<file path="src/rtl/pn_seq_pkg.sv">
// PN sequence generator shared types, default polynomials and the single LFSR step.
// Pure definitions, no latency; no flow control.
package pn_seq_pkg;

    localparam int unsigned PN_MAX_W = 32;

    typedef logic [PN_MAX_W-1:0] pn_state_t;

    // Fibonacci tap masks: bit i set means state bit i feeds the XOR.
    localparam logic [6:0]  PN7_TAPS  = 7'b1001110;
    localparam logic [6:0]  PN7_SEED  = 7'h7F;
    localparam logic [8:0]  PN9_TAPS  = 9'h110;
    localparam logic [8:0]  PN9_SEED  = 9'h1FF;
    localparam logic [14:0] PN15_TAPS = 15'h6000;
    localparam logic [14:0] PN15_SEED = 15'h7FFF;
    localparam logic [22:0] PN23_TAPS = 23'h420000;
    localparam logic [22:0] PN23_SEED = 23'h7FFFFF;
    localparam logic [30:0] PN31_TAPS = 31'h48000000;
    localparam logic [30:0] PN31_SEED = 31'h7FFFFFFF;

    // One shift: the oldest bit leaves from the top, feedback enters at bit 0.
    function automatic pn_state_t lfsr_step(input pn_state_t s, input pn_state_t taps,
                                            input int unsigned w);
        pn_state_t mask;
        mask = (w >= PN_MAX_W) ? '1 : ((pn_state_t'(1) << w) - pn_state_t'(1));
        return {s[PN_MAX_W-2:0], ^(s & taps)} & mask;
    endfunction

    function automatic int unsigned pn_ofs_w(input int unsigned out_w);
        return (out_w > 1) ? $clog2(out_w) : 1;
    endfunction

endpackage

</file>
<file path="src/rtl/pn_seq_gen_unroll.sv">
// Combinational OUT_W-step LFSR unroll: beat bits (oldest at MSB) and the state after them.
// Zero latency; no flow control.
module pn_lfsr_unroll
    import pn_seq_pkg::*;
#(
    parameter int unsigned         LFSR_W = 7,
    parameter logic [LFSR_W-1:0]   TAPS   = PN7_TAPS,
    parameter int unsigned         OUT_W  = 1
) (
    input  logic [LFSR_W-1:0] s,
    output logic [OUT_W-1:0]  bits,
    output logic [LFSR_W-1:0] s_next
);

    pn_state_t walk;

    always_comb begin
        walk = pn_state_t'(s);
        bits = '0;
        for (int k = 0; k < OUT_W; k++) begin
            bits[OUT_W-1-k] = walk[LFSR_W-1];
            walk = lfsr_step(walk, pn_state_t'(TAPS), LFSR_W);
        end
        s_next = walk[LFSR_W-1:0];
    end

endmodule

</file>
<file path="src/rtl/pn_seq_gen.sv">
// PN generator: OUT_W bits per beat, seed load, period marking; PN_LOCKUP_RECOVER_EN swaps zero seeds for SEED.
// Latency: one cycle from an advancing cycle to dout_valid.
// Backpressure: beat held stable while dout_valid && !dout_ready; dout_ready never reaches dout_valid combinationally.
module pn_seq_gen
    import pn_seq_pkg::*;
#(
    parameter int unsigned       LFSR_W = 7,
    parameter logic [LFSR_W-1:0] TAPS   = PN7_TAPS,
    parameter logic [LFSR_W-1:0] SEED   = '1,
    parameter int unsigned       OUT_W  = 1,
    localparam int unsigned      OFS_W  = pn_ofs_w(OUT_W)
) (
    input  logic              clk,
    input  logic              reset,
    input  logic              en,
    input  logic              seed_load,
    input  logic [LFSR_W-1:0] seed_in,
    output logic [OUT_W-1:0]  dout,
    output logic              dout_valid,
    input  logic              dout_ready,
    output logic              frame_start,
    output logic [OFS_W-1:0]  frame_ofs,
    output logic              lockup
);

    // Counter runs mod 2^LFSR_W-1, so its last value is all-ones minus one.
    localparam logic [LFSR_W-1:0] CNT_LAST = {{(LFSR_W-1){1'b1}}, 1'b0};
    localparam logic [LFSR_W-1:0] CNT_ONE  = {{(LFSR_W-1){1'b0}}, 1'b1};

    logic [LFSR_W-1:0] s;
    logic [LFSR_W-1:0] s_adv;
    logic [LFSR_W-1:0] cnt;
    logic [LFSR_W-1:0] cnt_adv;
    logic [LFSR_W-1:0] cnt_walk;
    logic [LFSR_W-1:0] load_val;
    logic [OUT_W-1:0]  beat;
    logic              beat_fs;
    logic [OFS_W-1:0]  beat_ofs;
    logic              adv;

    pn_lfsr_unroll #(
        .LFSR_W (LFSR_W),
        .TAPS   (TAPS),
        .OUT_W  (OUT_W)
    ) u_unroll (
        .s      (s),
        .bits   (beat),
        .s_next (s_adv)
    );

    assign adv = en && (!dout_valid || dout_ready) && !seed_load;

    // Walk the counter across the beat; the first position that hits 0 is the period start.
    always_comb begin
        cnt_walk = cnt;
        beat_fs  = 1'b0;
        beat_ofs = '0;
        for (int k = 0; k < OUT_W; k++) begin
            if (!beat_fs && cnt_walk == '0) begin
                beat_fs  = 1'b1;
                beat_ofs = OFS_W'(k);
            end
            cnt_walk = (cnt_walk == CNT_LAST) ? '0 : cnt_walk + CNT_ONE;
        end
        cnt_adv = cnt_walk;
    end

`ifdef PN_LOCKUP_RECOVER_EN
    logic lockup_q;

    assign load_val = (seed_in == '0) ? SEED : seed_in;
    assign lockup   = lockup_q;

    always_ff @(posedge clk) begin
        if (reset) begin
            lockup_q <= 1'b0;
        end else begin
            lockup_q <= seed_load && (seed_in == '0);
        end
    end
`else
    assign load_val = seed_in;
    assign lockup   = (s == '0);
`endif

    always_ff @(posedge clk) begin
        if (reset) begin
            s           <= SEED;
            cnt         <= '0;
            dout        <= '0;
            dout_valid  <= 1'b0;
            frame_start <= 1'b0;
            frame_ofs   <= '0;
        end else if (seed_load) begin
            s          <= load_val;
            cnt        <= '0;
            dout_valid <= 1'b0;
        end else if (adv) begin
            s           <= s_adv;
            cnt         <= cnt_adv;
            dout        <= beat;
            dout_valid  <= 1'b1;
            frame_start <= beat_fs;
            frame_ofs   <= beat_ofs;
        end else if (dout_ready) begin
            dout_valid <= 1'b0;
        end
    end

endmodule

</file>
<file path="config.mk">
export PLATFORM = asap7
export DESIGN_NAME = pn_seq_gen
export DESIGN_NICKNAME = d
export VERILOG_FILES = /design/src/rtl/pn_seq_pkg.sv /design/src/rtl/pn_seq_gen_unroll.sv /design/src/rtl/pn_seq_gen.sv
export SDC_FILE = /design/constraint.sdc
export NUM_CORES = 1
export LEC_CHECK = 0
export BUFFER_PORTS_ARGS = -buffer_cell BUFx3_ASAP7_75t_R
export CAP_MARGIN = 30
export CORE_MARGIN = 1.5
export CORE_UTILIZATION = 55
export CORNER = TC
export CTS_CLUSTER_DIAMETER = 25
export DETAILED_ROUTE_END_ITERATION = 10
export GPL_TIMING_DRIVEN = 0
export PLACE_DENSITY = 0.75
export SETUP_SLACK_MARGIN = 10.0
export SYNTH_ARGS = -nofsm -noshare
export SYNTH_HDL_FRONTEND = slang
export SYNTH_HIERARCHICAL = 1
export SYNTH_MINIMUM_KEEP_SIZE = 0
export SYNTH_SLANG_ARGS = --single-unit
</file>
<file path="constraint.sdc">
# times in ps, capacitances in fF
create_clock -name clk -period 285 [get_ports clk]
set_input_delay 0 -clock clk [delete_from_list [all_inputs] [get_ports clk]]
set_output_delay 0 -clock clk [all_outputs]
set_load 10 [all_outputs]
</file>
==> flow_metrics.py, run 1 <==
metrics = {
    "route": {
        "drc": 0,
        "drtPass1Iterations": 3,
        "ant_nets": 0,
        "routed_via_density": 5.399,
        "via_count": 961,
        "wl_m4_um": 19,
        "routed_wl_um": 239,
        "wl_m3_um": 107,
        "wl_per_cell_um": 1.343,
        "wl_m2_um": 104,
        "drtIter0Drc": 27,
    },
    "pwr": {
        "switching_share_pct": 26.23,
        "power.density_nw_per_um2": 9615,
        "max-vdd-ir-drop_v": 0.004580,
        "comb_power_share_pct": 24.8,
        "power_frac_clock_pct": 29.2,
        "p_switching_mw": 0.04357,
        "intPower_mw": 0.1225,
        "leakagePower_nw": 15.56,
        "seq_power_share_pct": 46.0,
    },
    "status": {
        "status": "finished, final reports clean",
    },
    "placement": {
        "dp_slack_ps": 63.22,
        "detailed_place_hpwl_um": 182.8,
        "io_buffers": 14,
        "gp_congestion": 0.4823,
    },
    "critical_path": {
        "required_ps": 323,
        "cp_slowest_cell": "DFFHQNx1",
        "critical-path-max-stage-delay_ps": 70,
        "critPathKind": "register to register",
        "cp-start-kind": "register",
        "cp.arrival_ps": 260,
        "rrSetupSlack_ps": 62,
        "reg2reg_from": "cnt[1]$_SDFFE_PP0P_",
        "crit_path_end_kind": "register",
        "r2r-end": "cnt[6]$_SDFFE_PP0P_",
        "crit_path_cell_trace": "OR3x1 -> OR4x2 -> XOR2x2 -> AND2x2",
        "worst-r2r-cell-count": 4,
        "path_max_fanout": 5,
    },
    "min_path": {
        "hold_start": "seed_load",
        "whs_endpoint": "dout_valid$_SDFFE_PP0P_",
        "hold_path_class": "input port to register",
        "hold_depth": 4,
    },
    "layout": {
        "drive_gt1_share_pct": 54.86,
        "num_antenna_cells": 0,
        "layout.nets": 157,
        "area_growth_pct": 27.55,
        "fin_util_pct": 76.60,
    },
    "timing": {
        "slew_headroom_pct": 80.95,
        "max_freq_ghz": 4.491,
        "setup_slack_ps": 62.35,
        "grt_setup_unrepaired": "no",
        "setup-violations-final": 0,
        "period_needed_ps": 222.6,
        "worstMarginPinSlew_ps": 60.97,
        "fin_crit_sh_pct": 78.12,
        "finalHoldViolCount": 0,
        "finalMaxSlewViolations": 0,
        "fin_tns_setup_ps": 0,
        "skew_ps": 3.511,
    },
    "logic_synthesis": {
        "syn_area_sq_um": 13.55,
        "ys_warn_count": 33,
        "async_reset_ff_share_pct": 0,
        "yosysTopAreaCellShare_pct": 36.60,
        "ys_top_cells_by_count": "17 x DFFHQNx1, 14 x INVx1, 11 x AND2x2",
        "netlist_instances": 111,
        "ys.flop_type": "DFFHQNx1",
        "synth_top_area_cell": "DFFHQNx1",
        "synth_seq_cells": 17,
        "syn-num-nets": 123,
        "yosysMostFrequentCell": "DFFHQNx1",
        "synthTopCellsByArea": "DFFHQNx1 37%, AND2x2 7.1%, AO21x1 6.5%",
        "yosysSeqAreaShare_pct": 36.60,
        "yosysUniqueCellTypes": 24,
        "syn_area_per_cell_sq_um": 0.1220,
    },
    "global_route": {
        "grt_usage_pct": 5.058,
        "grt_max_degree": 11,
        "grt_pass1_vias": 971,
        "grt_overflow": 0,
        "grt_pass1_wl_um": 400,
    },
    "clocking": {
        "clk_pin_slew_ps": 32,
        "cts_buffers": 3,
        "ctsHoldBuffers": 15,
        "cts_resized": 0,
        "h-tree-depth": 1,
        "cts.sinks": 17,
        "clk_latency_ps": 45,
        "cts_setup_buffers": 0,
        "clockBufferDepth": 2,
        "cts_root_buffer": "BUFx2",
        "cts_tree": "done",
    },
    "die": {
        "rows": 17,
        "dieWidth_um": 7.962,
        "io_pins": 17,
        "coreArea_sq_um": 22.56,
        "start_util_pct": 60.05,
        "die_area_sq_um": 63.39,
        "die_h_um": 7.962,
    },
    "job": {
        "cap_violations": 0,
    },
}
[sequential cells by signal, indices dropped and copies added, names as in the netlist]
signal	count
dout	1
s	7
dout_valid	1
cnt	7
frame_start	1
[worst max-delay path by stage]
stage / startpoint / end / cells after the start
floorplan: cnt[1]$_SDFFE_PP0P_ / cnt[6]$_SDFFE_PP0P_ / 4
global placement: cnt[1]$_SDFFE_PP0P_ / cnt[6]$_SDFFE_PP0P_ / 4
detailed placement: dout_valid$_SDFFE_PP0P_ / cnt[4]$_SDFFE_PP0P_ / 5
CTS: cnt[1]$_SDFFE_PP0P_ / cnt[6]$_SDFFE_PP0P_ / 4
global route: dout_valid$_SDFFE_PP0P_ / cnt[4]$_SDFFE_PP0P_ / 5
finish: cnt[1]$_SDFFE_PP0P_ / cnt[6]$_SDFFE_PP0P_ / 4
[metal layers]
layer  vias to the layer above  share of wire (%)  global-route usage, %
M7                           -                  0                      0
M6                           0                  0                      0
M5                           0                3.3                  1.927
M4                          10                7.9                  1.760
M3                          39                 45                  9.357
M2                         491                 44                  11.65
M1                         421                  -                      -
[power groups by stage]
stage | combinational, mW | clock (mW) | sequential (mW)
6_report | 0.0411 | 0.0485 | 0.0765
5_1_grt | 0.0428 | 0.0508 | 0.0767
4_1_cts | 0.0410 | 0.0488 | 0.0764
3_5_place_dp | 0.0374 | 0 | 0.0794
3_3_place_gp | 0.0371 | 0 | 0.0793
2_1_floorplan | 0.0304 | 0 | 0.0790
[cell families (layout without fill, tap and decap cells)]
kind of cell / Yosys count / after routing / synth area share, %
compound gates: 26 / 26 / 19.81
flops: 17 / 17 / 36.60
simple gates: 34 / 34 / 22.93
xor+xnor: 8 / 8 / 9.795
other cells: 1 / 1 / 0.3229
buf+inv: 25 / 58 / 10.55
[worst max-delay path: cells and delay by family (launching register included)]
kind,cells,cell delay [ps]
xor+xnor,1,35
flops,1,70
simple gates,3,109
[layout by cell type (no fill, tap or decap), drive strengths merged]
master	count
OR2	4
AND2	11
INV	14
NOR2	2
OR5	1
OR4	1
BUF	44
XNOR2	3
TIELO	1
OA211	3
OAI21	3
NAND2	2
AO21	10
AND4	4
OA21	8
OA22	2
OR3	7
AND3	2
DFFHQN	17
XOR2	5
[layout make-up]
class                   count  area (sq um)
multi-input cells          68         7.115
fillers                   111         5.278
flip-flops and latches     17         4.957
repair buffers             29         2.318
well taps                  34        0.9914
plain buffers              11        0.8165
inverters                  14        0.6124
clock buffers               4        0.4228
tie cells                   1       0.04374
[through the flow]
| step | instances | total power [mW] | hold WS [ps] | instance area [sq um] |
|---|---|---|---|---|
| 2_1_floorplan | 111 | 0.1095 | 10.85 | 13.54 |
| 3_3_place_gp | 159 | 0.1164 | 26.42 | 15.76 |
| 3_5_place_dp | 159 | 0.1168 | 26.59 | 15.76 |
| 4_1_cts | 178 | 0.1663 | 4.504 | 17.28 |
| 5_1_grt | 178 | 0.1702 | 4.288 | 17.28 |
| 6_report | 178 | 0.1661 | 4.458 | 17.28 |
No activity file was read; power rests on OpenSTA's default activity.
==> inputs of run 2 (changes only) <==
- clock period: 285 -> 230 ps (I/O delays scaled with it)
==> flow_metrics.py, run 2 (synthesized netlist as in run 1, its figures left out) <==
metrics = {
    "placement": {
        "dp.cells": 159,
        "gp_congestion": 0.4823,
        "io_buffers": 14,
        "dp_slack_ps": 8.217,
        "detailed_place_hpwl_um": 182.8,
    },
    "layout": {
        "final_cell_mix": "27 x BUFx2, 19 x BUFx3, 17 x DFFHQNx1",
        "layout.nets": 160,
        "instances_no_fill": 181,
        "fill_cells": 113,
        "fin_util_pct": 77.83,
        "drive_gt1_share_pct": 55.78,
        "num_antenna_cells": 0,
        "area_growth_pct": 29.60,
        "top_regs": "cnt: 7 flops, s: 7 flops",
        "layout_commonest_cell": "BUFx2",
        "regArea_sq_um": 4.957,
        "multi_input_area_sq_um": 7.115,
    },
    "global_route": {
        "grt_overflow": 0,
        "grt_usage_pct": 5.175,
        "grt_max_degree": 11,
        "grt_pass1_wl_um": 408,
        "grt_pass1_vias": 982,
    },
    "timing": {
        "setup_slack_ps": 10.28,
        "finalHoldViolCount": 0,
        "skew_ps": 3.622,
        "finalMaxSlewViolations": 0,
        "fin_tns_setup_ps": 0,
        "grt_setup_unrepaired": "yes",
        "slew_headroom_pct": 81.06,
        "fin_crit_sh_pct": 95.53,
        "period_needed_ps": 219.7,
        "max_freq_ghz": 4.551,
        "worstMarginPinSlew_ps": 60.59,
        "setup-violations-final": 0,
    },
    "route": {
        "routed_via_density": 5.569,
        "drc": 0,
        "routed_wl_um": 250,
        "wl_m2_um": 102,
        "drtIter0Drc": 42,
        "wl_m4_um": 22,
        "via_count": 1008,
        "drtPass1Iterations": 4,
        "ant_nets": 0,
        "wl_m3_um": 116,
        "wl_per_cell_um": 1.381,
    },
    "die": {
        "die_area_sq_um": 63.39,
        "dieWidth_um": 7.962,
        "rows": 17,
        "die_h_um": 7.962,
        "io_pins": 17,
        "start_util_pct": 60.05,
        "coreArea_sq_um": 22.56,
    },
    "clocking": {
        "clk_pin_slew_ps": 32,
        "cts_buffers": 3,
        "clockBufferDepth": 2,
        "clk_latency_ps": 45,
        "cts_root_buffer": "BUFx2",
        "cts.sinks": 17,
        "h-tree-depth": 1,
        "cts_tree": "done",
    },
    "critical_path": {
        "worst-r2r-cell-count": 4,
        "cp_slowest_cell": "DFFHQNx1",
        "crit_path_cell_trace": "OR3x1 -> OR4x2 -> XOR2x2 -> AND2x2",
        "path_max_fanout": 4,
        "crit_path_end_kind": "register",
        "cp-start-kind": "register",
        "critical_path_depth": 4,
        "critPathKind": "register to register",
        "critical-path-max-stage-delay_ps": 67,
        "required_ps": 268,
        "crit_family": "simple AND/OR/NAND/NOR gates",
        "cp.arrival_ps": 257,
        "cp.buffers_inverters": 0,
    },
    "job": {
        "cap_violations": 0,
    },
    "min_path": {
        "hold_path_class": "input port to register",
        "hold_depth": 4,
    },
    "pwr": {
        "total_power_mw": 0.2072,
        "power.density_nw_per_um2": 11800,
        "max-vdd-ir-drop_v": 0.006408,
        "leakagePower_nw": 16.11,
    },
    "status": {
        "status": "finished, final reports clean",
    },
}
run 2: layout make-up:
cell class	instances	share of cell area (%)
Buffer	11	4.734
Tie cell	1	0.2492
Tap cell	34	5.648
Clock buffer	4	2.409
Timing Repair Buffer	32	14.70
Sequential cell	17	28.24
Inverter	14	3.488
Multi-Input combinational cell	68	40.53
run 2: what timing repair did:
| item | 4_1_cts | 5_1_grt |
|---|---|---|
| gates resized for setup | 0 | 1 |
| endpoints found under the setup margin | 2 | 3 |
| hold endpoints to repair | 8 | 0 |
| pin swaps | 0 | 0 |
| hold buffers | 15 | 0 |
| setup buffers | 2 | 1 |
run 2: per-layer routing:
layer,up-vias,GRT usage (%),share of wire (%)
M5,0,1.927,3.2
M7,-,0,0
M1,427,-,-
M6,0,0,0
M3,52,9.717,46
M2,519,11.71,41
M4,10,1.896,8.8
run 2: through the flow:
| step | hold WS, ps | instance area, sq um |
|---|---|---|
| detailed placement | 26.59 | 15.76 |
| global route | 4.966 | 17.55 |
| floorplan | 10.85 | 13.54 |
| CTS | 4.504 | 17.45 |
| finish | 5.135 | 17.55 |
| global placement | 26.42 | 15.76 |
run 2: path summary, 6_finish.rpt:
check                       from                      end  slack [ps]
max          cnt[0]$_SDFFE_PP0P_      cnt[6]$_SDFFE_PP0P_          10
min reg2reg  cnt[5]$_SDFFE_PP0P_      cnt[5]$_SDFFE_PP0P_          67
min                    seed_load  dout_valid$_SDFFE_PP0P_           5
max reg2reg  cnt[0]$_SDFFE_PP0P_      cnt[6]$_SDFFE_PP0P_          10
run 2: tightest hold or removal path: stages:
cell and delay [ps]:
BUFx3 16, NOR2x1 15, OA21x2 19, BUFx2 17
run 2: report_power, final:
group	switching (mW)	leakage, nW	internal [mW]	total [mW]
registers	0.00243	3.77	0.0919	0.0943
logic	0.0234	11.8	0.0292	0.0526
clock network	0.0285	0.512	0.0316	0.0602
==> inputs of run 3 (changes only) <==
- MAX_ROUTING_LAYER: not set -> M5
==> flow_metrics.py, run 3 (synthesized netlist as in run 1, its figures left out) <==
metrics = {
    "global_route": {
        "grt_pass1_vias": 982,
        "grt_pass1_wl_um": 407,
        "grt_usage_pct": 6.728,
        "grt_max_degree": 11,
        "grt_overflow": 0,
    },
    "route": {
        "drtPass1Iterations": 4,
        "wl_m3_um": 118,
        "wl_per_cell_um": 1.387,
        "drc": 0,
        "drtIter0Drc": 38,
        "wl_m2_um": 102,
        "wl_m4_um": 22,
        "ant_nets": 0,
        "routed_via_density": 5.591,
        "routed_wl_um": 251,
        "via_count": 1012,
    },
    "placement": {
        "io_buffers": 14,
        "gp_congestion": 0.5237,
        "detailed_place_hpwl_um": 182.8,
    },
    "clocking": {
        "clk_latency_ps": 45,
        "clk_pin_slew_ps": 32,
        "cts_root_buffer": "BUFx2",
        "h-tree-depth": 1,
        "cts.sinks": 17,
        "cts_tree": "done",
        "cts_buffers": 3,
        "clockBufferDepth": 2,
    },
    "critical_path": {
        "crit_path_cell_trace": "OR3x1 -> OR4x2 -> XOR2x2 -> AND2x2",
        "cp_slowest_cell": "DFFHQNx1",
        "rrSetupSlack_ps": 10,
        "cp-start-kind": "register",
        "critical-path-max-stage-delay_ps": 67,
        "cp.arrival_ps": 257,
        "cp.buffers_inverters": 0,
        "path_max_fanout": 4,
        "critPathKind": "register to register",
        "crit_family": "simple AND/OR/NAND/NOR gates",
        "required_ps": 267,
        "crit_path_end_kind": "register",
    },
    "status": {
        "status": "finished, final reports clean",
    },
    "die": {
        "die_area_sq_um": 63.39,
        "die_h_um": 7.962,
        "coreArea_sq_um": 22.56,
        "start_util_pct": 60.05,
        "io_pins": 17,
        "dieWidth_um": 7.962,
        "rows": 17,
    },
    "timing": {
        "period_needed_ps": 219.6,
        "fin_tns_setup_ps": 0,
        "max_freq_ghz": 4.553,
        "finalHoldViolCount": 0,
        "grt_setup_unrepaired": "yes",
        "setup-violations-final": 0,
        "worstMarginPinSlew_ps": 61.23,
        "slew_headroom_pct": 80.87,
        "skew_ps": 3.374,
        "finalMaxSlewViolations": 0,
        "fin_crit_sh_pct": 95.49,
    },
    "pwr": {
        "total_power_mw": 0.2073,
        "leakagePower_nw": 16.11,
        "power.density_nw_per_um2": 11810,
        "max-vdd-ir-drop_v": 0.006399,
    },
    "layout": {
        "layout.nets": 160,
        "final_cell_mix": "27 x BUFx2, 19 x BUFx3, 17 x DFFHQNx1",
        "area_growth_pct": 29.60,
        "fill_cells": 113,
        "layout_commonest_cell": "BUFx2",
        "drive_gt1_share_pct": 55.78,
        "num_antenna_cells": 0,
        "top_regs": "cnt: 7 flops, s: 7 flops",
    },
    "min_path": {
        "hold_path_class": "input port to register",
    },
    "job": {
        "cap_violations": 0,
    },
}
[run 3: area by class of cell]
type	count	area, sq um	area share, %
multi-input combinational	68	7.115	40.53
clock buffer	4	0.4228	2.409
sequential	17	4.957	28.24
buffer	11	0.8311	4.734
inverter	14	0.6124	3.488
tie	1	0.04374	0.2492
tap	34	0.9914	5.648
timing repair buffer	32	2.581	14.70
[run 3: per-stage QoR]
step           hold WS (ps)  area, sq um  util, %  worst slack (ps)  std cells
6_report              5.182        17.55    77.83             10.38        181
3_3_place_gp          26.42        15.76    69.88             8.035        159
4_1_cts               4.504        17.45    77.38             10.35        180
3_5_place_dp          26.60        15.76    69.88             8.184        159
2_1_floorplan         10.85        13.54        -             14.84        111
5_1_grt               4.962        17.55    77.83             7.768        181
[run 3: path summary, 6_finish.rpt]
path | start | endpoint | depth (start not counted)
setup / recovery | cnt[0]$_SDFFE_PP0P_ | cnt[6]$_SDFFE_PP0P_ | 4
hold / removal | seed_load | s[4]$_SDFFE_PP1P_ | 4
setup reg to reg | cnt[0]$_SDFFE_PP0P_ | cnt[6]$_SDFFE_PP0P_ | 4
hold reg to reg | cnt[5]$_SDFFE_PP0P_ | cnt[5]$_SDFFE_PP0P_ | 2
[run 3: tightest hold or removal path, delay by kind of cell]
family | cells | cell delay (ps)
buffers and inverters | 2 | 34
and+or+nand+nor | 1 | 11
AOI/OAI and AO/OA | 1 | 23
[run 3: what timing repair did]
action,in CTS,in global routing
setup endpoints to repair,2,3
pin swaps,0,0
endpoints found under the hold margin,8,0
gates resized for setup,0,1
hold buffers,15,0
setup buffers,2,1
[run 3: metal layers]
| metal | share of wire (%) | global-route usage (%) |
|---|---|---|
| M2 | 41 | 11.71 |
| M5 | 2.8 | 1.858 |
| M7 | 0 | - |
| M6 | 0 | - |
| M4 | 8.8 | 1.896 |
| M3 | 47 | 9.769 |
[run 3: power breakdown]
part | switching, mW | total (mW) | internal [mW]
Sequential | 0.00244 | 0.0943 | 0.0919
Combinational | 0.0234 | 0.0527 | 0.0292
Clock | 0.0286 | 0.0602 | 0.0317
Total | 0.0545 | 0.207 | 0.153
